This run uses the ASAP7 PDK with modified .lib files. The gates' delay, capacitance and power values were changed, so the results differ from those of the original ASAP7. The other PDK files (.lef, .gds, wire RC) are unchanged.

`config.mk`:
```
export PLATFORM = asap7
export DESIGN_NAME = hazard_ctrl
export DESIGN_NICKNAME = d
export VERILOG_FILES = /design/src/rtl/hazard_ctrl.sv
export SDC_FILE = /design/constraint.sdc
export NUM_CORES = 1
export LEC_CHECK = 0
export BUFFER_PORTS_ARGS = -buffer_cell BUFx4_ASAP7_75t_R
export CAP_MARGIN = 5
export CORE_AREA = 1.5 1.5 15.3 15.5
export CORNER = TC
export CTS_BUF_LIST = BUFx4_ASAP7_75t_R BUFx8_ASAP7_75t_R
export DETAILED_ROUTE_END_ITERATION = 16
export DIE_AREA = 0 0 16.8 17
export GPL_ROUTABILITY_DRIVEN = 0
export PLACE_DENSITY = 0.54
export SLEW_MARGIN = 20
export SYNTH_ARGS = -nofsm -noshare
export SYNTH_HDL_FRONTEND = slang
export SYNTH_SLANG_ARGS = --single-unit
export TC_NLDM_LIB_FILES = /design/modified/asap7sc7p5t_AO_RVT_TT_nldm_211120.lib /design/modified/asap7sc7p5t_INVBUF_RVT_TT_nldm_220122.lib /design/modified/asap7sc7p5t_OA_RVT_TT_nldm_211120.lib /design/modified/asap7sc7p5t_SIMPLE_RVT_TT_nldm_211120.lib /design/modified/asap7sc7p5t_SEQ_RVT_TT_nldm_220123.lib
```
`constraint.sdc`:
```
# times in ps, capacitances in fF
create_clock -name clk -period 375 [get_ports clk]
set_clock_uncertainty 5 [all_clocks]
set_input_delay 75 -clock clk [delete_from_list [all_inputs] [get_ports clk]]
set_output_delay 75 -clock clk [all_outputs]
set_load 5 [all_outputs]
```
`src/rtl/hazard_ctrl.sv`:
```
`default_nettype none
// ============================================================================
// Module   : hazard_ctrl
// Brief    : Forwarding, load-use stall, flush and memory-freeze control
//            for the 5-stage RV32I pipeline, with stall counters.
// Revision : 1.0
// ============================================================================
module hazard_ctrl #(
    parameter int TIMEOUT   = 256,
    parameter int CNT_WIDTH = 16
) (
    input  logic                 clk,
    input  logic                 rst,
    input  logic [4:0]           Rs1D,
    input  logic [4:0]           Rs2D,
    input  logic [4:0]           Rs1E,
    input  logic [4:0]           Rs2E,
    input  logic [4:0]           RdE,
    input  logic                 RegWriteE,
    input  logic [1:0]           ResultSrcE,
    input  logic                 PCSrcE,
    input  logic                 mem_req_valid,
    input  logic                 mem_ready,
    output logic                 StallF,
    output logic                 StallD,
    output logic                 StallEMW,
    output logic                 FlushD,
    output logic                 FlushE,
    output logic [1:0]           ForwardAE,
    output logic [1:0]           ForwardBE,
    output logic                 mem_error,
    output logic [CNT_WIDTH-1:0] lw_stall_cnt,
    output logic [CNT_WIDTH-1:0] mem_stall_cnt
);

    localparam int WCW = (TIMEOUT > 2) ? $clog2(TIMEOUT) : 1;

    typedef enum logic [1:0] {
        S_RUN  = 2'd0,
        S_WAIT = 2'd1,
        S_ERR  = 2'd2
    } state_t;

    state_t               state_q, state_d;
    logic [WCW-1:0]       wait_cnt_q, wait_cnt_d;
    logic [4:0]           rd_m_q, rd_m_d, rd_w_q, rd_w_d;
    logic                 reg_write_m_q, reg_write_m_d;
    logic                 reg_write_w_q, reg_write_w_d;
    logic [CNT_WIDTH-1:0] lw_cnt_q, lw_cnt_d, mem_cnt_q, mem_cnt_d;

    logic mem_stall, lw_stall, halted;

    always_comb begin
        ForwardAE = 2'b00;
        if (reg_write_m_q && (rd_m_q != 5'd0) && (rd_m_q == Rs1E))
            ForwardAE = 2'b10;
        else if (reg_write_w_q && (rd_w_q != 5'd0) && (rd_w_q == Rs1E))
            ForwardAE = 2'b01;

        ForwardBE = 2'b00;
        if (reg_write_m_q && (rd_m_q != 5'd0) && (rd_m_q == Rs2E))
            ForwardBE = 2'b10;
        else if (reg_write_w_q && (rd_w_q != 5'd0) && (rd_w_q == Rs2E))
            ForwardBE = 2'b01;
    end

    assign lw_stall = (ResultSrcE == 2'b01) && (RdE != 5'd0) &&
                      ((RdE == Rs1D) || (RdE == Rs2D));

    always_comb begin
        state_d    = state_q;
        wait_cnt_d = wait_cnt_q;
        mem_stall  = 1'b0;
        halted     = 1'b0;
        unique case (state_q)
            S_RUN: begin
                mem_stall = mem_req_valid & ~mem_ready;
                if (mem_stall) begin
                    state_d    = S_WAIT;
                    wait_cnt_d = WCW'(1);
                end
            end
            S_WAIT: begin
                mem_stall = ~mem_ready;
                if (mem_ready)
                    state_d = S_RUN;
                else if (wait_cnt_q == WCW'(TIMEOUT - 1))
                    state_d = S_ERR;
                else
                    wait_cnt_d = wait_cnt_q + WCW'(1);
            end
            default: halted = 1'b1;
        endcase
    end

    always_comb begin
        StallF   = lw_stall;
        StallD   = lw_stall;
        StallEMW = 1'b0;
        FlushD   = PCSrcE;
        FlushE   = lw_stall | PCSrcE;
        if (halted) begin
            StallF   = 1'b1;
            StallD   = 1'b1;
            StallEMW = 1'b1;
            FlushD   = 1'b0;
            FlushE   = 1'b1;
        end else if (mem_stall) begin
            StallF   = 1'b1;
            StallD   = 1'b1;
            StallEMW = 1'b1;
            FlushD   = 1'b0;
            FlushE   = 1'b0;
        end
    end

    // Shadows advance only when the pipe moves; counters saturate at all-ones.
    always_comb begin
        rd_m_d        = rd_m_q;
        rd_w_d        = rd_w_q;
        reg_write_m_d = reg_write_m_q;
        reg_write_w_d = reg_write_w_q;
        lw_cnt_d      = lw_cnt_q;
        mem_cnt_d     = mem_cnt_q;
        if (!mem_stall && !halted) begin
            rd_m_d        = RdE;
            reg_write_m_d = RegWriteE;
            rd_w_d        = rd_m_q;
            reg_write_w_d = reg_write_m_q;
            if (lw_stall && (lw_cnt_q != '1))
                lw_cnt_d = lw_cnt_q + CNT_WIDTH'(1);
        end
        if (mem_stall && (mem_cnt_q != '1))
            mem_cnt_d = mem_cnt_q + CNT_WIDTH'(1);
    end

    always_ff @(posedge clk or posedge rst) begin
        if (rst) begin
            state_q       <= S_RUN;
            wait_cnt_q    <= '0;
            rd_m_q        <= '0;
            rd_w_q        <= '0;
            reg_write_m_q <= 1'b0;
            reg_write_w_q <= 1'b0;
            lw_cnt_q      <= '0;
            mem_cnt_q     <= '0;
        end else begin
            state_q       <= state_d;
            wait_cnt_q    <= wait_cnt_d;
            rd_m_q        <= rd_m_d;
            rd_w_q        <= rd_w_d;
            reg_write_m_q <= reg_write_m_d;
            reg_write_w_q <= reg_write_w_d;
            lw_cnt_q      <= lw_cnt_d;
            mem_cnt_q     <= mem_cnt_d;
        end
    end

    assign mem_error     = (state_q == S_ERR);
    assign lw_stall_cnt  = lw_cnt_q;
    assign mem_stall_cnt = mem_cnt_q;

endmodule
`default_nettype wire

```
`asap7_excerpts/config.mk`:
```
# From asap7/config.mk (excerpt)
# The design's config.mk overrides what is set with ?=.
export DONT_USE_CELLS          = *x1p*_ASAP7* *xp*_ASAP7*
export DONT_USE_CELLS          += SDF* ICG*
export IO_PLACER_H             ?= M4
export IO_PLACER_V             ?= M5
export PLACE_DENSITY ?= 0.60
export MIN_ROUTING_LAYER       ?= M2
export MIN_CLK_ROUTING_LAYER   ?= M4
export MAX_ROUTING_LAYER       ?= M7
```
`asap7_excerpts/tech.lef`:
```
# From asap7/lef/asap7_tech_1x_201209.lef (excerpt)
LAYER M1
  TYPE ROUTING ;
  DIRECTION VERTICAL ;
  PITCH 0.036 ;
  WIDTH 0.018 ;
END M1
LAYER M2
  TYPE ROUTING ;
  DIRECTION HORIZONTAL ;
  WIDTH 0.018 ;
  PITCH 0.045 0.036 ;
END M2
LAYER M3
  TYPE ROUTING ;
  DIRECTION VERTICAL ;
  PITCH 0.036 ;
  WIDTH 0.018 ;
END M3
LAYER M4
  TYPE ROUTING ;
  DIRECTION HORIZONTAL ;
  PITCH 0.048 ;
  WIDTH 0.024 ;
END M4
LAYER M5
  TYPE ROUTING ;
  DIRECTION VERTICAL ;
  PITCH 0.048 ;
  WIDTH 0.024 ;
END M5
LAYER M6
  TYPE ROUTING ;
  DIRECTION HORIZONTAL ;
  PITCH 0.064 ;
  WIDTH 0.032 ;
END M6
LAYER M7
  TYPE ROUTING ;
  DIRECTION VERTICAL ;
  PITCH 0.064 ;
  WIDTH 0.032 ;
  TYPE ROUTING ;
  DIRECTION VERTICAL ;
END M7
# From asap7/lef/asap7sc7p5t_28_R_1x_220121a.lef (excerpt)
SITE asap7sc7p5t
  CLASS CORE ;
  SIZE 0.054 BY 0.270 ;
END asap7sc7p5t
```
`asap7_excerpts/setRC.tcl`:
```
# From asap7/setRC.tcl (excerpt)
# kohm/um and fF/um, for estimates until the routed wires are extracted.
set_layer_rc -layer M2 -resistance 4.62311E-02 -capacitance 1.84542E-01
set_layer_rc -layer M3 -resistance 3.63251E-02 -capacitance 1.53955E-01
set_layer_rc -layer M4 -resistance 2.03083E-02 -capacitance 1.89434E-01
set_layer_rc -layer M5 -resistance 1.93005E-02 -capacitance 1.71593E-01
set_layer_rc -layer M6 -resistance 1.18619E-02 -capacitance 1.76146E-01
set_layer_rc -layer M7 -resistance 1.25311E-02 -capacitance 1.47030E-01
set_wire_rc -signal -resistance 3.23151E-02 -capacitance 1.73323E-01
set_wire_rc -clock -resistance 5.13971E-02 -capacitance 1.44549E-01
```
`asap7_excerpts/modified/cells.lib`:
```
/* Modified .lib (not the original ASAP7 values) */
/* Excerpt of the modified library that the flow read. Cells: for some kinds of gate, the type with
   the most total area after synthesis of run 1. It also covers part of the worst setup path after
   layout of run 1. Delay tables are given for some arcs of that path, cut to the rows and columns
   near its slews and loads. Of an arc's conditions, only those that set its delay on the path are
   kept. The other tables are samples, cut to their first index points. Units and nominal
   conditions, the same in each file, are given once. Other cells, attributes and tables are
   omitted. */
/* /design/modified/asap7sc7p5t_AO_RVT_TT_nldm_211120.lib (modified) */
library (asap7sc7p5t_AO_RVT_TT_nldm_211120) {
  delay_model : table_lookup;
  capacitive_load_unit (1,ff);
  leakage_power_unit : "1pW";
  time_unit : "1ps";
  voltage_unit : "1V";
  nom_voltage : 0.7;
  lu_table_template (delay_template_7x7_x1) {
    variable_1 : input_net_transition;
    variable_2 : total_output_net_capacitance;
  }
  cell (AOI21x1_ASAP7_75t_R) {
    area : 0.11664;
    leakage_power () {
      value : 176.473;
    }
    pin (Y) {
      direction : output;
      function : "(!A1 * !B) + (!A2 * !B)";
      max_capacitance : 23.04;
      timing () {
        related_pin : "A1";
        timing_sense : negative_unate;
        timing_type : combinational;
        cell_rise (delay_template_7x7_x1) {
          index_1 ("5, 10");
          index_2 ("0.36, 0.72, 1.44");
          values ( \
            "10.6089, 12.593, 16.4052", \
            "12.2283, 14.1935, 18.0285" \
          );
        }
      }
    }
    pin (A1) {
      direction : input;
      capacitance : 0.967892;
      rise_capacitance : 0.955982;
      fall_capacitance : 0.967892;
    }
    pin (A2) {
      direction : input;
      capacitance : 0.838061;
      rise_capacitance : 0.838061;
      fall_capacitance : 0.837345;
    }
    pin (B) {
      direction : input;
      capacitance : 0.986902;
      rise_capacitance : 0.986902;
      fall_capacitance : 0.985188;
    }
  }
}
/* /design/modified/asap7sc7p5t_INVBUF_RVT_TT_nldm_220122.lib (modified) */
library (asap7sc7p5t_INVBUF_RVT_TT_nldm_211120) {
  lu_table_template (delay_template_7x7_x1) {
    variable_1 : input_net_transition;
    variable_2 : total_output_net_capacitance;
  }
  power_lut_template (power_template_7x7_x1) {
    variable_1 : input_transition_time;
    variable_2 : total_output_net_capacitance;
  }
  cell (BUFx2_ASAP7_75t_R) {
    area : 0.0729;
    leakage_power () {
      value : 109.141;
    }
    pin (Y) {
      direction : output;
      function : "A";
      max_capacitance : 92.16;
    }
    pin (A) {
      direction : input;
      capacitance : 0.507565;
      rise_capacitance : 0.507565;
      fall_capacitance : 0.507518;
    }
  }
  cell (BUFx4_ASAP7_75t_R) {
    area : 0.10206;
    pin (Y) {
      direction : output;
      function : "A";
      max_capacitance : 184.32;
      timing () {
        related_pin : "A";
        timing_sense : positive_unate;
        timing_type : combinational;
        cell_fall (delay_template_7x7_x1) {
          index_1 ("5, 10, 20");
          index_2 ("2.88, 5.76");
          values ( \
            "28.0707, 31.9723", \
            "29.8467, 33.7257", \
            "33.6756, 37.5679" \
          );
        }
      }
    }
    pin (A) {
      direction : input;
      capacitance : 0.511813;
      rise_capacitance : 0.511813;
      fall_capacitance : 0.511664;
    }
  }
  cell (INVx1_ASAP7_75t_R) {
    area : 0.04374;
    leakage_power () {
      value : 56.2747;
    }
    pin (Y) {
      direction : output;
      function : "!A";
      max_capacitance : 46.08;
      timing () {
        related_pin : "A";
        timing_sense : negative_unate;
        timing_type : combinational;
        cell_rise (delay_template_7x7_x1) {
          index_1 ("5, 10, 20");
          index_2 ("0.72, 1.44");
          values ( \
            "6.14736, 8.75871", \
            "7.74243, 10.3382", \
            "10.3179, 13.5891" \
          );
        }
      }
      internal_power () {
        related_pin : "A";
        rise_power (power_template_7x7_x1) {
          index_1 ("5, 10");
          index_2 ("0.72, 1.44, 2.88");
          values ( \
            "0.0620038, 0.0636261, 0.0647221", \
            "0.0592809, 0.0608114, 0.0612801" \
          );
        }
      }
    }
    pin (A) {
      direction : input;
      capacitance : 0.626127;
      rise_capacitance : 0.626127;
      fall_capacitance : 0.625843;
    }
  }
}
/* /design/modified/asap7sc7p5t_OA_RVT_TT_nldm_211120.lib (modified) */
library (asap7sc7p5t_OA_RVT_TT_nldm_211120) {
  lu_table_template (delay_template_7x7_x1) {
    variable_1 : input_net_transition;
    variable_2 : total_output_net_capacitance;
  }
  cell (OA21x2_ASAP7_75t_R) {
    area : 0.10206;
    leakage_power () {
      value : 248.951;
    }
    pin (Y) {
      direction : output;
      function : "(A1 * B) + (A2 * B)";
      max_capacitance : 92.16;
      timing () {
        related_pin : "A1";
        timing_sense : positive_unate;
        timing_type : combinational;
        cell_rise (delay_template_7x7_x1) {
          index_1 ("5, 10");
          index_2 ("1.44, 2.88, 5.76");
          values ( \
            "24.8212, 29.161, 36.6934", \
            "26.6109, 30.9477, 38.4708" \
          );
        }
      }
    }
    pin (A1) {
      direction : input;
      capacitance : 0.565778;
      rise_capacitance : 0.558088;
      fall_capacitance : 0.565778;
    }
    pin (A2) {
      direction : input;
      capacitance : 0.596589;
      rise_capacitance : 0.595602;
      fall_capacitance : 0.596589;
    }
    pin (B) {
      direction : input;
      capacitance : 0.584107;
      rise_capacitance : 0.584107;
      fall_capacitance : 0.576413;
    }
  }
}
/* /design/modified/asap7sc7p5t_SIMPLE_RVT_TT_nldm_211120.lib (modified) */
library (asap7sc7p5t_SIMPLE_RVT_TT_nldm_211120) {
  lu_table_template (delay_template_7x7_x1) {
    variable_1 : input_net_transition;
    variable_2 : total_output_net_capacitance;
  }
  power_lut_template (power_template_7x7_x1) {
    variable_1 : input_transition_time;
    variable_2 : total_output_net_capacitance;
  }
  cell (AND3x1_ASAP7_75t_R) {
    area : 0.08748;
    leakage_power () {
      value : 91.6916;
    }
    pin (Y) {
      direction : output;
      function : "(A * B * C)";
      max_capacitance : 46.08;
    }
    pin (A) {
      direction : input;
      capacitance : 0.471804;
      rise_capacitance : 0.471282;
      fall_capacitance : 0.471804;
    }
    pin (B) {
      direction : input;
      capacitance : 0.442412;
      rise_capacitance : 0.442412;
      fall_capacitance : 0.432881;
    }
    pin (C) {
      direction : input;
      capacitance : 0.441832;
      rise_capacitance : 0.441832;
      fall_capacitance : 0.431422;
    }
  }
  cell (AND4x1_ASAP7_75t_R) {
    area : 0.10206;
    pin (Y) {
      direction : output;
      function : "(A * B * C * D)";
      max_capacitance : 46.08;
      timing () {
        related_pin : "B";
        timing_sense : positive_unate;
        timing_type : combinational;
        cell_rise (delay_template_7x7_x1) {
          index_1 ("5, 10, 20");
          index_2 ("1.44, 2.88, 5.76");
          values ( \
            "40.8648, 49.7249, 65.3137", \
            "42.1886, 51.0555, 66.686", \
            "44.9464, 53.8006, 69.3951" \
          );
        }
      }
    }
    pin (A) {
      direction : input;
      capacitance : 0.475696;
      rise_capacitance : 0.47477;
      fall_capacitance : 0.475696;
    }
    pin (B) {
      direction : input;
      capacitance : 0.442017;
      rise_capacitance : 0.442017;
      fall_capacitance : 0.432935;
    }
    pin (C) {
      direction : input;
      capacitance : 0.439443;
      rise_capacitance : 0.439443;
      fall_capacitance : 0.428872;
    }
    pin (D) {
      direction : input;
      capacitance : 0.454223;
      rise_capacitance : 0.454223;
      fall_capacitance : 0.443842;
    }
  }
  cell (NAND2x1_ASAP7_75t_R) {
    area : 0.08748;
    leakage_power () {
      value : 61.1278;
    }
    pin (Y) {
      direction : output;
      function : "(!A) + (!B)";
      max_capacitance : 46.08;
      timing () {
        related_pin : "A";
        timing_sense : negative_unate;
        timing_type : combinational;
        cell_rise (delay_template_7x7_x1) {
          index_1 ("5, 10, 20");
          index_2 ("0.72, 1.44, 2.88");
          values ( \
            "9.33939, 12.0072, 17.2105", \
            "10.8833, 13.6386, 18.8246", \
            "14.1756, 16.879, 22.1293" \
          );
        }
      }
    }
    pin (A) {
      direction : input;
      capacitance : 0.841656;
      rise_capacitance : 0.841656;
      fall_capacitance : 0.810875;
    }
    pin (B) {
      direction : input;
      capacitance : 0.841781;
      rise_capacitance : 0.840517;
      fall_capacitance : 0.841781;
    }
  }
  cell (NOR2x1_ASAP7_75t_R) {
    area : 0.08748;
    leakage_power () {
      value : 90.2691;
    }
    pin (Y) {
      direction : output;
      function : "(!A * !B)";
      max_capacitance : 46.08;
    }
    pin (A) {
      direction : input;
      capacitance : 0.961306;
      rise_capacitance : 0.925193;
      fall_capacitance : 0.961306;
    }
    pin (B) {
      direction : input;
      capacitance : 0.976493;
      rise_capacitance : 0.976493;
      fall_capacitance : 0.974122;
    }
  }
  cell (NOR3x1_ASAP7_75t_R) {
    area : 0.16038;
    pin (Y) {
      direction : output;
      function : "(!A * !B * !C)";
      max_capacitance : 46.08;
      timing () {
        related_pin : "B";
        timing_sense : negative_unate;
        timing_type : combinational;
        cell_fall (delay_template_7x7_x1) {
          index_1 ("20, 40");
          index_2 ("0.72, 1.44");
          values ( \
            "15.5897, 18.2371", \
            "20.7182, 24.1192" \
          );
        }
      }
    }
    pin (A) {
      direction : input;
      capacitance : 1.26321;
      rise_capacitance : 1.26321;
      fall_capacitance : 1.26025;
    }
    pin (B) {
      direction : input;
      capacitance : 1.22708;
      rise_capacitance : 1.17789;
      fall_capacitance : 1.22708;
    }
    pin (C) {
      direction : input;
      capacitance : 1.18579;
      rise_capacitance : 1.13141;
      fall_capacitance : 1.18579;
    }
  }
  cell (OR4x1_ASAP7_75t_R) {
    area : 0.10206;
    leakage_power () {
      value : 79.9442;
    }
    pin (Y) {
      direction : output;
      function : "(A) + (B) + (C) + (D)";
      max_capacitance : 46.08;
      timing () {
        related_pin : "A";
        timing_sense : positive_unate;
        timing_type : combinational;
        cell_rise (delay_template_7x7_x1) {
          index_1 ("5, 10");
          index_2 ("0.72, 1.44");
          values ( \
            "15.6559, 19.2122", \
            "17.622, 21.1614" \
          );
        }
      }
    }
    pin (A) {
      direction : input;
      capacitance : 0.47694;
      rise_capacitance : 0.47694;
      fall_capacitance : 0.473998;
    }
    pin (B) {
      direction : input;
      capacitance : 0.441484;
      rise_capacitance : 0.432859;
      fall_capacitance : 0.441484;
    }
    pin (C) {
      direction : input;
      capacitance : 0.438222;
      rise_capacitance : 0.429623;
      fall_capacitance : 0.438222;
    }
    pin (D) {
      direction : input;
      capacitance : 0.453786;
      rise_capacitance : 0.443834;
      fall_capacitance : 0.453786;
    }
  }
  cell (TIEHIx1_ASAP7_75t_R) {
    area : 0.04374;
    leakage_power () {
      value : 0.876833;
    }
    pin (H) {
      direction : output;
      function : "1";
    }
  }
  cell (XNOR2x2_ASAP7_75t_R) {
    area : 0.16038;
    leakage_power () {
      value : 324.056;
    }
    pin (Y) {
      direction : output;
      function : "(A * B) + (!A * !B)";
      max_capacitance : 92.16;
      internal_power () {
        related_pin : "B";
        when : "!A";
        rise_power (power_template_7x7_x1) {
          index_1 ("5, 10, 20");
          index_2 ("1.44, 2.88");
          values ( \
            "0.401547, 0.407974", \
            "0.3983, 0.404461", \
            "0.39352, 0.39968" \
          );
        }
      }
    }
    pin (A) {
      direction : input;
      capacitance : 1.01156;
      rise_capacitance : 1.00713;
      fall_capacitance : 1.01156;
    }
    pin (B) {
      direction : input;
      capacitance : 0.977962;
      rise_capacitance : 0.977962;
      fall_capacitance : 0.869201;
    }
  }
  cell (XOR2x2_ASAP7_75t_R) {
    area : 0.16038;
    pin (Y) {
      direction : output;
      function : "(A * !B) + (!A * B)";
      max_capacitance : 92.16;
      timing () {
        related_pin : "A";
        timing_sense : negative_unate;
        timing_type : combinational;
        when : "B";
        cell_rise (delay_template_7x7_x1) {
          index_1 ("20, 40");
          index_2 ("1.44, 2.88, 5.76");
          values ( \
            "27.7906, 30.6138, 35.4965", \
            "31.6766, 34.5281, 39.4144" \
          );
        }
      }
    }
    pin (A) {
      direction : input;
      capacitance : 0.95767;
      rise_capacitance : 0.872713;
      fall_capacitance : 0.95767;
    }
    pin (B) {
      direction : input;
      capacitance : 1.01091;
      rise_capacitance : 1.01091;
      fall_capacitance : 1.00291;
    }
  }
}
/* /design/modified/asap7sc7p5t_SEQ_RVT_TT_nldm_220123.lib (modified) */
library (asap7sc7p5t_SEQ_RVT_TT_nldm_220123) {
  lu_table_template (delay_template_7x7) {
    variable_1 : input_net_transition;
    variable_2 : total_output_net_capacitance;
  }
  power_lut_template (passive_power_template_7x1) {
    variable_1 : input_transition_time;
  }
  cell (DFFASRHQNx1_ASAP7_75t_R) {
    area : 0.37908;
    leakage_power () {
      value : 378.007;
    }
    pin (QN) {
      direction : output;
      function : "IQN";
      max_capacitance : 46.08;
      timing () {
        related_pin : "CLK";
        timing_sense : non_unate;
        timing_type : rising_edge;
        cell_fall (delay_template_7x7) {
          index_1 ("20, 40");
          index_2 ("2.88, 5.76");
          values ( \
            "50.6143, 60.0164", \
            "54.5817, 63.9866" \
          );
        }
      }
    }
    pin (CLK) {
      direction : input;
      capacitance : 0.476786;
      rise_capacitance : 0.476786;
      fall_capacitance : 0.474929;
      internal_power () {
        when : "(!D * !RESETN * !SETN * !QN)";
        rise_power (passive_power_template_7x1) {
          index_1 ("5, 10");
          values ( \
            "0.154868, 0.153183" \
          );
        }
      }
    }
    pin (D) {
      direction : input;
      capacitance : 0.578529;
      rise_capacitance : 0.578529;
      fall_capacitance : 0.575518;
    }
    pin (RESETN) {
      direction : input;
      capacitance : 0.761984;
      rise_capacitance : 0.761984;
      fall_capacitance : 0.759444;
    }
    pin (SETN) {
      direction : input;
      capacitance : 1.11183;
      rise_capacitance : 1.10956;
      fall_capacitance : 1.11183;
    }
    ff (IQN,IQNN) {
      clear : "!SETN";
      clocked_on : "CLK";
      next_state : "!D";
      preset : "!RESETN";
    }
  }
}
```
(results with the modified .lib)
Use of the excerpt's cells after synthesis of run 1
Cells by type
  DFFASRHQNx1: count 54, total area 20.470 µm²
  XNOR2x2: count 39, total area 6.255 µm²
  INVx1: count 42, total area 1.837 µm²
  OA21x2: count 17, total area 1.735 µm²
  XOR2x2: count 10, total area 1.604 µm²
  AND3x1: count 17, total area 1.487 µm²
  OR4x1: count 11, total area 1.123 µm²
  AOI21x1: count 8, total area 0.933 µm²
  NOR2x1: count 10, total area 0.875 µm²
  NAND2x1: count 9, total area 0.787 µm²
  BUFx2: count 9, total area 0.656 µm²
  AND4x1: count 4, total area 0.408 µm²
  NOR3x1: count 2, total area 0.321 µm²
  TIEHIx1: count 1, total area 0.044 µm²
  types not in the excerpt (14): count 73, total area 8.004 µm²
  total: count 306, total area 46.539 µm²

Cell delays on the worst setup path of the routed design of run 1
Extracted parasitics: loads include the wires, and delays are computed at the effective capacitance, not at the whole load.
Start of the path
  kind: flip-flop to output port
  clock arrival at the launching flip-flop: 64.0 ps
Arc by arc
  DFFASRHQNx1: timing arc CLK->QN, edge in and out rise->fall, wire delay to the input 0.0 ps, slew at the input 29.6 ps, fanout 5, load capacitance 4.61 fF, cell delay 57.9 ps
  XOR2x2: timing arc A->Y, edge in and out fall->rise, wire delay to the input 0.7 ps, slew at the input 36.7 ps, fanout 1, load capacitance 0.50 fF, cell delay 29.2 ps
  AND3x1: timing arc B->Y, edge in and out rise->rise, wire delay to the input 0.0 ps, slew at the input 6.8 ps, fanout 1, load capacitance 0.72 fF, cell delay 29.6 ps
  AND4x1: timing arc B->Y, edge in and out rise->rise, wire delay to the input 0.1 ps, slew at the input 16.0 ps, fanout 2, load capacitance 1.96 fF, cell delay 47.0 ps
  NOR3x1: timing arc B->Y, edge in and out rise->fall, wire delay to the input 0.2 ps, slew at the input 32.5 ps, fanout 1, load capacitance 0.61 fF, cell delay 18.3 ps
  BUFx4: timing arc A->Y, edge in and out fall->fall, wire delay to the input 0.0 ps, slew at the input 16.5 ps, fanout 1, load capacitance 5.19 fF, cell delay 35.1 ps
At the end point
  data arrival time: 282.8 ps
  required time: 295.0 ps
  slack: 12.2 ps

(results with the modified .lib)
==> run summary, run 1 <==
## Route
* 999 um — total wire length after detailed routing
* 3216 — Vias
* 4 — Initial DRT Pass Iterations
* 60 — number of violations reported at the end of detailed-routing iteration 0
* 0 — final antenna-violating net count
* 5.91 — Vias/cell
* 1.84 um — routed length per instance
* 0 — number of remaining DRC errors

## Clock network
* BUFx4 — clock tree root buffer cell
* 0 — hold bufs inserted after CTS
* 5 — Inserted Clock Buffers
* 2 — buffer depth of the longest clock path
* built — clock tree from TritonCTS
* 2 — H-Tree Level Count
* 30 ps — clock slew seen by the registers of the worst setup and hold paths
* 54 — Num Clock Sinks
* 65 ps — later-pin clock latency in the skew report

## Setup path
* 295 ps — required time of the critical path
* reg2out — category of the critical setup timing path
* DFFASRHQNx1 — standard cell with the maximum stage delay on the critical path
* output pin — CP Capture Type
* flop — kind of launch point of the worst setup path
* XOR2x2 -> AND3x1 -> AND4x1 -> NOR3x1 -> BUFx4 — critical path, cell by cell
* 283 ps — CP Data Arrival Time
* lw_stall_cnt[8] — Crit Reg-Reg Endpoint
* 58 ps — worst stage delay on the critical path
* 7 — worst reg2reg path depth
* lw_stall_cnt[0] — worst reg2reg startpoint
* 16 ps — reg2reg setup slack
* 5 — crit-path max FO

## Min path
* reg_write_w_q — Min-Delay Startpoint
* 1 — number of cells on the worst hold path
* reg_write_w_q — hold path endpoint
* reg2reg — type of the most critical hold path

## Yosys
* 28 — Distinct cells, synth
* 44.0% — proportion of synthesized chip area in sequential cells
* 46.5 um2 — Post-Synthesis Cell Area
* 306 — Synth Instances
* 0.152 um2 — average instance area after synthesis
* 100% — async set or reset register ratio after synthesis
* DFFASRHQNx1 — Top FF cell, synth
* 1 — count of synthesis-stage warnings from yosys
* 54 — flip-flop and latch count after synthesis

## Timing
* 96.7% — share of the clock period used by the worst path after layout
* 67.6% — worst slew margin relative to its limit
* 0 — final count of hold timing violations
* 104 ps — transition time of the tightest slew-check pin
* 0 — final max-slew violation count
* 0 ps — aggregate negative setup slack
* 0 — number of setup violations in the final report
* false — setup repair after global routing missed its margin
* 40.1 ps — worst slack on hold paths
* 363 ps — final critical path time including I/O delays and setup
* 2760 MHz — maximum achievable frequency

## Global routing
* 1.61 mm — first-pass GRT wire length
* 9.43% — M2 usage
* 31 — pin count of the biggest net entering global routing
* 3084 — via count of the first global-routing pass
* 4.39% — All-Layer GR Usage
* 2.30% — GR Util M4
* 0 — GRT overflow
* M2 — most utilized layer in the global route result
* 8.57% — M3 Track Usage GR

## Job
* 0 — Max-Cap Viols

## Floorplanning
* 17 um — height of the die
* 51 — number of cell rows
* 16.8 um — Die X
* 286 um2 — die footprint
* 190 um2 — standard cell core area
* 24.5% — initial cell density of the core
* 75 — boundary pin count

## Power and ir drop
* 0.00109 V — peak supply drop
* 3120 nW/um2 — areal power density over the cells
* 0.0592 uW — leakage power summed over all cells

## Cells and area
* 30.3% — relative area change from synthesis to final layout
* 0 — # diodes
* 474 — number of nets at the end of the flow
* 41.0% — fraction of final layout cells sized beyond drive strength 1
* 544 — final non-filler cell total

## Run status
* finished clean — result of the run

## Placed design
* 806 um — sum of net half-perimeters after detailed placement
* 74 — number of buffers inserted by port buffering
* 535 — number of cells in the design after placement

worst max-delay path, delay by kind of cell (launching register included):
kind	cells	cell delay, ps
XOR/XNOR	1	29
AND/OR/NAND/NOR	3	95
buffers and inverters	1	35
flip-flops	1	58
state kept, by name, summed over array words and instances (netlist names):
register	flops
state_q	2
rd_w_q	5
wait_cnt_q	8
reg_write_w_q	1
reg_write_m_q	1
mem_stall_cnt	16
lw_stall_cnt	16
rd_m_q	5
placed cells by master (no fill, tap or decap), types with 2 or more instances in the layout:
cell type	instances
OR3x1	12
DFFASRHQNx1	54
NAND2x1	9
XNOR2x2	39
AOI21x1	8
NAND3x1	3
TIEHIx1	54
BUFx4	80
OAI21x1	12
OA21x2	17
OR4x1	11
INVx1	40
AND2x2	8
AND3x1	17
AOI22x1	2
BUFx6f	3
AND4x1	4
AND5x1	3
BUFx3	8
OR5x1	9
OA211x2	3
NOR2x1	10
XOR2x2	10
OR2x2	6
AO21x1	10
NOR3x1	2
INVx2	3
Yosys cell counts (all sizes together), types with 9 or more instances:
library cell | count | share of area, %
AND2 | 9 | 1.7
AND3 | 17 | 3.2
BUF | 10 | 1.7
OA21 | 17 | 3.7
OR5 | 9 | 2.3
NAND2 | 9 | 1.7
AO21 | 10 | 1.9
OR4 | 11 | 2.4
DFFASRHQN | 54 | 44
INV | 42 | 3.9
XNOR2 | 40 | 14
NOR2 | 10 | 1.9
OR3 | 12 | 2.3
XOR2 | 10 | 3.4
OAI21 | 12 | 3.0
routing by layer:
layer  part of all wire (%)  routed length [um]
M2                       40                 401
M3                       48                 475
M4                      8.9                  89
M5                      3.2                  32
M6                        0                   0
M7                        0                   0
logic make-up after synthesis:
kind of cell | after synthesis | synth area share (%)
simple gates | 96 | 20.5
other cells | 1 | 0.0940
xor+xnor | 50 | 17.3
flops | 54 | 44.0
buf+inv | 52 | 5.67
compound gates | 53 | 12.5
cell type report:
| class | instances | area (um2) |
|---|---|---|
| clock buffer | 7 | 0.787 |
| clock inverter | 1 | 0.0583 |
| fill | 924 | 129 |
| inverter | 42 | 1.87 |
| multi-input combinational | 199 | 23.4 |
| sequential | 54 | 20.5 |
| tap | 102 | 2.97 |
| tie | 54 | 2.36 |
| timing repair buffer | 85 | 8.69 |
per-stage QoR:
stage,worst slack (ps),instance area [um2],total power (uW),utilization [%]
5_1_grt,0.0274,60.7,199,32.0
3_3_place_gp,7.94,59.6,112,31.5
4_1_cts,1.28,60.6,192,32.0
2_1_floorplan,27.7,48.9,101,-
6_report,12.2,60.7,189,32.0
3_5_place_dp,5.03,59.6,112,31.5
repair_timing:
item / 4_1_cts / 5_1_grt
setup buffers: 1 / 0
endpoints found under the setup margin: 2 / 3
gates resized for setup: 1 / 1
worst max-delay path by stage:
stage | from | endpoint | slack [ps]
3_3_place_gp | RdE[4] | lw_stall_cnt[8] | 8
3_5_place_dp | RdE[4] | lw_stall_cnt[8] | 5
5_1_grt | state_q[1] | FlushE | 0.03
6_report | rd_m_q[2] | ForwardBE[0] | 12
4_1_cts | state_q[1] | FlushE | 1
2_1_floorplan | RdE[4] | StallF | 28
power by group:
group	internal (uW)	switching, uW
Sequential	76.1	1.37
Clock	25.4	54.2
Combinational	15.0	16.8
Note: power is estimated with default switching activity, not from simulation.
==> run 2, diff against run 1 <==
- SKIP_CTS_REPAIR_TIMING: not set -> 1
- clock period: 375 -> 335 ps (I/O delays scaled with it)
(results with the modified .lib)
==> run 2 against run 1 <==
Against the previous run: the run now ends with negative setup slack unresolved; critical path depth unchanged; die area unchanged; non-clock buffer count up 33; critical endpoint unchanged; count of clock-buffer cells in the layout down 1; largest cell class unchanged; core utilization up 1.9 points; highest routed layer unchanged; critical path type unchanged.
==> run summary, run 2 (same netlist as run 1, synthesis figures left out) <==
## Job
* 0 — Max-Cap Viols

## Placed design
* 74 — number of buffers inserted by port buffering
* 61.3 um2 — total placed instance area
* 827 um — sum of net half-perimeters after detailed placement

## Cells and area
* 38.1% — relative area change from synthesis to final layout
* 507 — number of nets at the end of the flow
* 46.1% — fraction of final layout cells sized beyond drive strength 1
* 0 — # diodes
* BUFx4 — commonest non-fill, non-tap cell in the layout
* 73 x BUFx4, 54 x DFFASRHQNx1, 54 x TIEHIx1, 42 x BUFx3 — most frequent cells in the layout
* 64.3 um2 — finished layout cell area
* 910 — number of inserted filler cells in the final layout

## Min path
* in2async — type of the most critical hold path

## Timing
* true — setup repair after global routing missed its margin
* 7 — number of setup violations in the final report
* 0 — final count of hold timing violations
* 350 ps — final critical path time including I/O delays and setup
* 2850 MHz — maximum achievable frequency
* -63.6 ps — aggregate negative setup slack
* -15.4 ps — setup ws final
* 72.3% — worst slew margin relative to its limit
* 0 — final max-slew violation count
* 88.5 ps — transition time of the tightest slew-check pin
* 105% — share of the clock period used by the worst path after layout

## Power and ir drop
* 3280 nW/um2 — areal power density over the cells
* 0.00154 V — peak supply drop
* 211 uW — Final Power
* 0.0652 uW — leakage power summed over all cells

## Setup path
* 278 ps — CP Data Arrival Time
* flop — kind of launch point of the worst setup path
* reg2out — category of the critical setup timing path
* 5 — crit-path max FO
* output pin — CP Capture Type
* 263 ps — required time of the critical path

## Route
* 1.77 um — routed length per instance
* 5.79 — Vias/cell
* 0 — final antenna-violating net count
* 74 — number of violations reported at the end of detailed-routing iteration 0
* 0 — number of remaining DRC errors
* 3340 — Vias
* 1.02 mm — total wire length after detailed routing
* 4 — Initial DRT Pass Iterations

## Floorplanning
* 24.5% — initial cell density of the core
* 75 — boundary pin count
* 17 um — height of the die
* 16.8 um — Die X
* 286 um2 — die footprint
* 190 um2 — standard cell core area
* 51 — number of cell rows

## Clock network
* 2 — buffer depth of the longest clock path
* 5 — Inserted Clock Buffers
* 54 — Num Clock Sinks
* 34 ps — clock slew seen by the registers of the worst setup and hold paths
* built — clock tree from TritonCTS
* BUFx4 — clock tree root buffer cell
* 66 ps — later-pin clock latency in the skew report
* 2 — H-Tree Level Count

## Global routing
* 0 — GRT overflow
* 3231 — via count of the first global-routing pass
* 1.62 mm — first-pass GRT wire length
* 4.38% — All-Layer GR Usage
* 26 — pin count of the biggest net entering global routing

## Run status
* complete, but fails checks — result of the run
* negative setup slack — violated checks

[run 2: final cells by class]
| cell class | instances | area, um2 | area share, % |
|---|---|---|---|
| multi-input cells | 199 | 24.0 | 37.3 |
| inverters | 42 | 1.88 | 2.93 |
| tie cells | 54 | 2.36 | 3.68 |
| repair buffers | 118 | 11.8 | 18.4 |
| well taps | 102 | 2.97 | 4.63 |
| flip-flops and latches | 54 | 20.5 | 31.9 |
| clock inverters | 2 | 0.160 | 0.250 |
| clock buffers | 6 | 0.612 | 0.953 |
[run 2: report_power, final]
part	leakage (uW)	switching (uW)	internal, uW
Clock	0.000770	63.6	22.9
Sequential	0.0133	1.53	85.1
Combinational	0.0511	19.5	18.1
Total	0.0652	84.7	126
[run 2: worst max-delay path: stages (launching register included)]
cell,delay [ps]
DFFASRHQNx1,59
XOR2x2,30
AND3x1,31
AND4x1,48
NOR3x1,21
BUFx6f,24
[run 2: final timing paths]
kind / depth (start not counted) / from / slack (ps) / to
hold reg to reg: 1 / lw_stall_cnt[11] / 39 / lw_stall_cnt[11]
min in group clk: 2 / RegWriteE / 34 / reg_write_m_q
setup reg to reg: 7 / lw_stall_cnt[0] / -7 / lw_stall_cnt[13]
hold / removal: 2 / rst / 22 / lw_stall_cnt[15]
max in group asynchronous: 3 / rst / 216 / lw_stall_cnt[13]
setup / recovery: 5 / rd_m_q[4] / -15 / ForwardBE[0]
[run 2: metrics by stage]
stage | instances | hold slack (ps) | worst slack, ps | util (%)
6_report | 577 | 22.3 | -15.4 | 33.9
5_1_grt | 577 | 20.1 | -27.7 | 33.9
4_1_cts | 563 | 22.6 | -26.4 | 32.7
3_5_place_dp | 555 | 40.6 | -30.5 | 32.3
3_3_place_gp | 555 | 40.2 | -27.1 | 32.3
2_1_floorplan | 359 | 37.7 | -1.81 | -
[run 2: metal layers]
metal  track usage, %  wire [um]
M7                  0          0
M6                  0          0
M5               1.32         36
M4               2.22         86
M3               8.86        504
M2               8.98        395
==> run 3, diff against run 2 <==
- CELL_PAD_IN_SITES_DETAIL_PLACEMENT: not set -> 1
- CELL_PAD_IN_SITES_GLOBAL_PLACEMENT: not set -> 1
- PLACE_DENSITY: 0.54 -> 0.61
(results with the modified .lib)
==> run 3 against run 2 <==
Against the previous run: the flow still finishes with violations (negative setup slack); sequential share of layout area decreased by 0.84 points; total power rose by 4.7%; cell count up 0.87%; via count up 0.63%; die area unchanged; combinational power rose by 5%; critical endpoint unchanged; largest cell class unchanged.
==> run summary, run 3 (same netlist as run 1, synthesis figures left out) <==
## Floorplanning
* 190 um2 — standard cell core area
* 24.5% — initial cell density of the core
* 75 — boundary pin count
* 16.8 um — Die X
* 51 — number of cell rows
* 17 um — height of the die
* 286 um2 — die footprint

## Clock network
* 32 ps — clock slew seen by the registers of the worst setup and hold paths
* built — clock tree from TritonCTS
* 5 — Inserted Clock Buffers
* 65 ps — later-pin clock latency in the skew report
* BUFx4 — clock tree root buffer cell
* 54 — Num Clock Sinks
* 2 — buffer depth of the longest clock path
* 2 — H-Tree Level Count

## Route
* 94 um — M4 WL
* 1.87 um — routed length per instance
* 3361 — Vias
* M5 — uppermost routed layer
* 439 um — length of routed wiring on M2
* 5.77 — Vias/cell
* 3 — Initial DRT Pass Iterations
* 519 um — wire length on M3
* 1.09 mm — total wire length after detailed routing
* 61 — number of violations reported at the end of detailed-routing iteration 0
* 0 — final antenna-violating net count
* 0 — number of remaining DRC errors

## Timing
* 2830 MHz — maximum achievable frequency
* 0 — final max-slew violation count
* 98.1 ps — transition time of the tightest slew-check pin
* -18.7 ps — setup ws final
* true — setup repair after global routing missed its margin
* 69.3% — worst slew margin relative to its limit
* 354 ps — final critical path time including I/O delays and setup
* 106% — share of the clock period used by the worst path after layout
* 0 — final count of hold timing violations
* 10 — number of setup violations in the final report

## Cells and area
* 0 — # diodes
* BUFx4 — commonest non-fill, non-tap cell in the layout
* 64 x BUFx4, 54 x DFFASRHQNx1, 54 x TIEHIx1, 45 x BUFx3 — most frequent cells in the layout
* 41.8% — relative area change from synthesis to final layout
* 582 — final non-filler cell total
* 66.0 um2 — finished layout cell area
* 47.1% — fraction of final layout cells sized beyond drive strength 1
* 512 — number of nets at the end of the flow
* 1078 — number of inserted filler cells in the final layout

## Global routing
* 3279 — via count of the first global-routing pass
* 0 — GRT overflow
* 4.63% — All-Layer GR Usage
* 33 — pin count of the biggest net entering global routing
* 1.70 mm — first-pass GRT wire length

## Setup path
* rd_m_q[2] — Worst setup startpoint
* 59 ps — worst stage delay on the critical path
* lw_stall_cnt[2] — worst reg2reg startpoint
* DFFASRHQNx1 — standard cell with the maximum stage delay on the critical path
* 263 ps — required time of the critical path
* 1 — Critical path buffers and inverters
* flop — kind of launch point of the worst setup path
* output pin — CP Capture Type
* 282 ps — CP Data Arrival Time
* 5 — crit-path max FO
* simple AND/OR/NAND/NOR gates — Worst path top cell family by delay
* reg2out — category of the critical setup timing path
* AND5x2 -> NOR2x1 -> AND4x1 -> NOR3x1 -> BUFx6f — critical path, cell by cell

## Min path
* in2async — type of the most critical hold path

## Placed design
* 61.4 um2 — total placed instance area
* 556 — number of cells in the design after placement
* 871 um — sum of net half-perimeters after detailed placement
* -28.3 ps — worst slack at placement
* 74 — number of buffers inserted by port buffering

## Power and ir drop
* 3340 nW/um2 — areal power density over the cells
* 0.00148 V — peak supply drop
* 0.0679 uW — leakage power summed over all cells
* 221 uW — Final Power

## Run status
* complete, but fails checks — result of the run
* negative setup slack — violated checks

## Job
* 0 — Max-Cap Viols

==> run 3: worst register-to-register path, delay by kind of cell, from the launching register on <==
family / cells / stage delay [ps]
buffers and inverters: 1 / 24
XOR/XNOR: 1 / 22
AND/OR/NAND/NOR: 5 / 233
flip-flops: 1 / 46
==> run 3: stage by stage <==
step                      util (%)  TNS [ps]  hold slack [ps]
after global placement        32.4      -176             40.6
after CTS                     32.9      -276             29.8
after detailed placement      32.4      -190             40.6
after floorplan                  -     -3.59             37.7
final                         34.8     -91.5             31.3
after global routing          34.8      -188             27.8
==> run 3: layout make-up <==
type                       instances  area [um2]  area share (%)
clock inverter                     1       0.102           0.155
multi-input combinational        199        24.4            37.0
sequential                        54        20.5            31.0
clock buffer                       7       0.860            1.30
timing repair buffer             123        12.9            19.5
tie                               54        2.36            3.58
tap                              102        2.97            4.51
inverter                          42        1.90            2.87
==> run 3: per-layer routing <==
metal	track usage [%]	up-vias
M7	0	-
M6	0	0
M5	1.47	0
M4	2.19	41
M3	8.96	119
M2	10.0	1885
M1	-	1316
==> run 3: final timing paths <==
check | slack [ps] | to | cells after the start
worst max-delay path | -19 | ForwardBE[0] | 5
worst min-delay path | 31 | mem_stall_cnt[10] | 2
worst max register to register | -2 | lw_stall_cnt[2] | 7
worst min register to register | 39 | lw_stall_cnt[11] | 1
max in group asynchronous | 206 | lw_stall_cnt[1] | 3
min in group clk | 34 | reg_write_m_q | 2
==> run 3: report_power, final <==
| group | switching (uW) | total [uW] | internal, uW |
|---|---|---|---|
| sequential | 1.55 | 86.7 | 85.2 |
| combinational | 20.0 | 39.4 | 19.3 |
| clock | 62.4 | 94.6 | 32.1 |
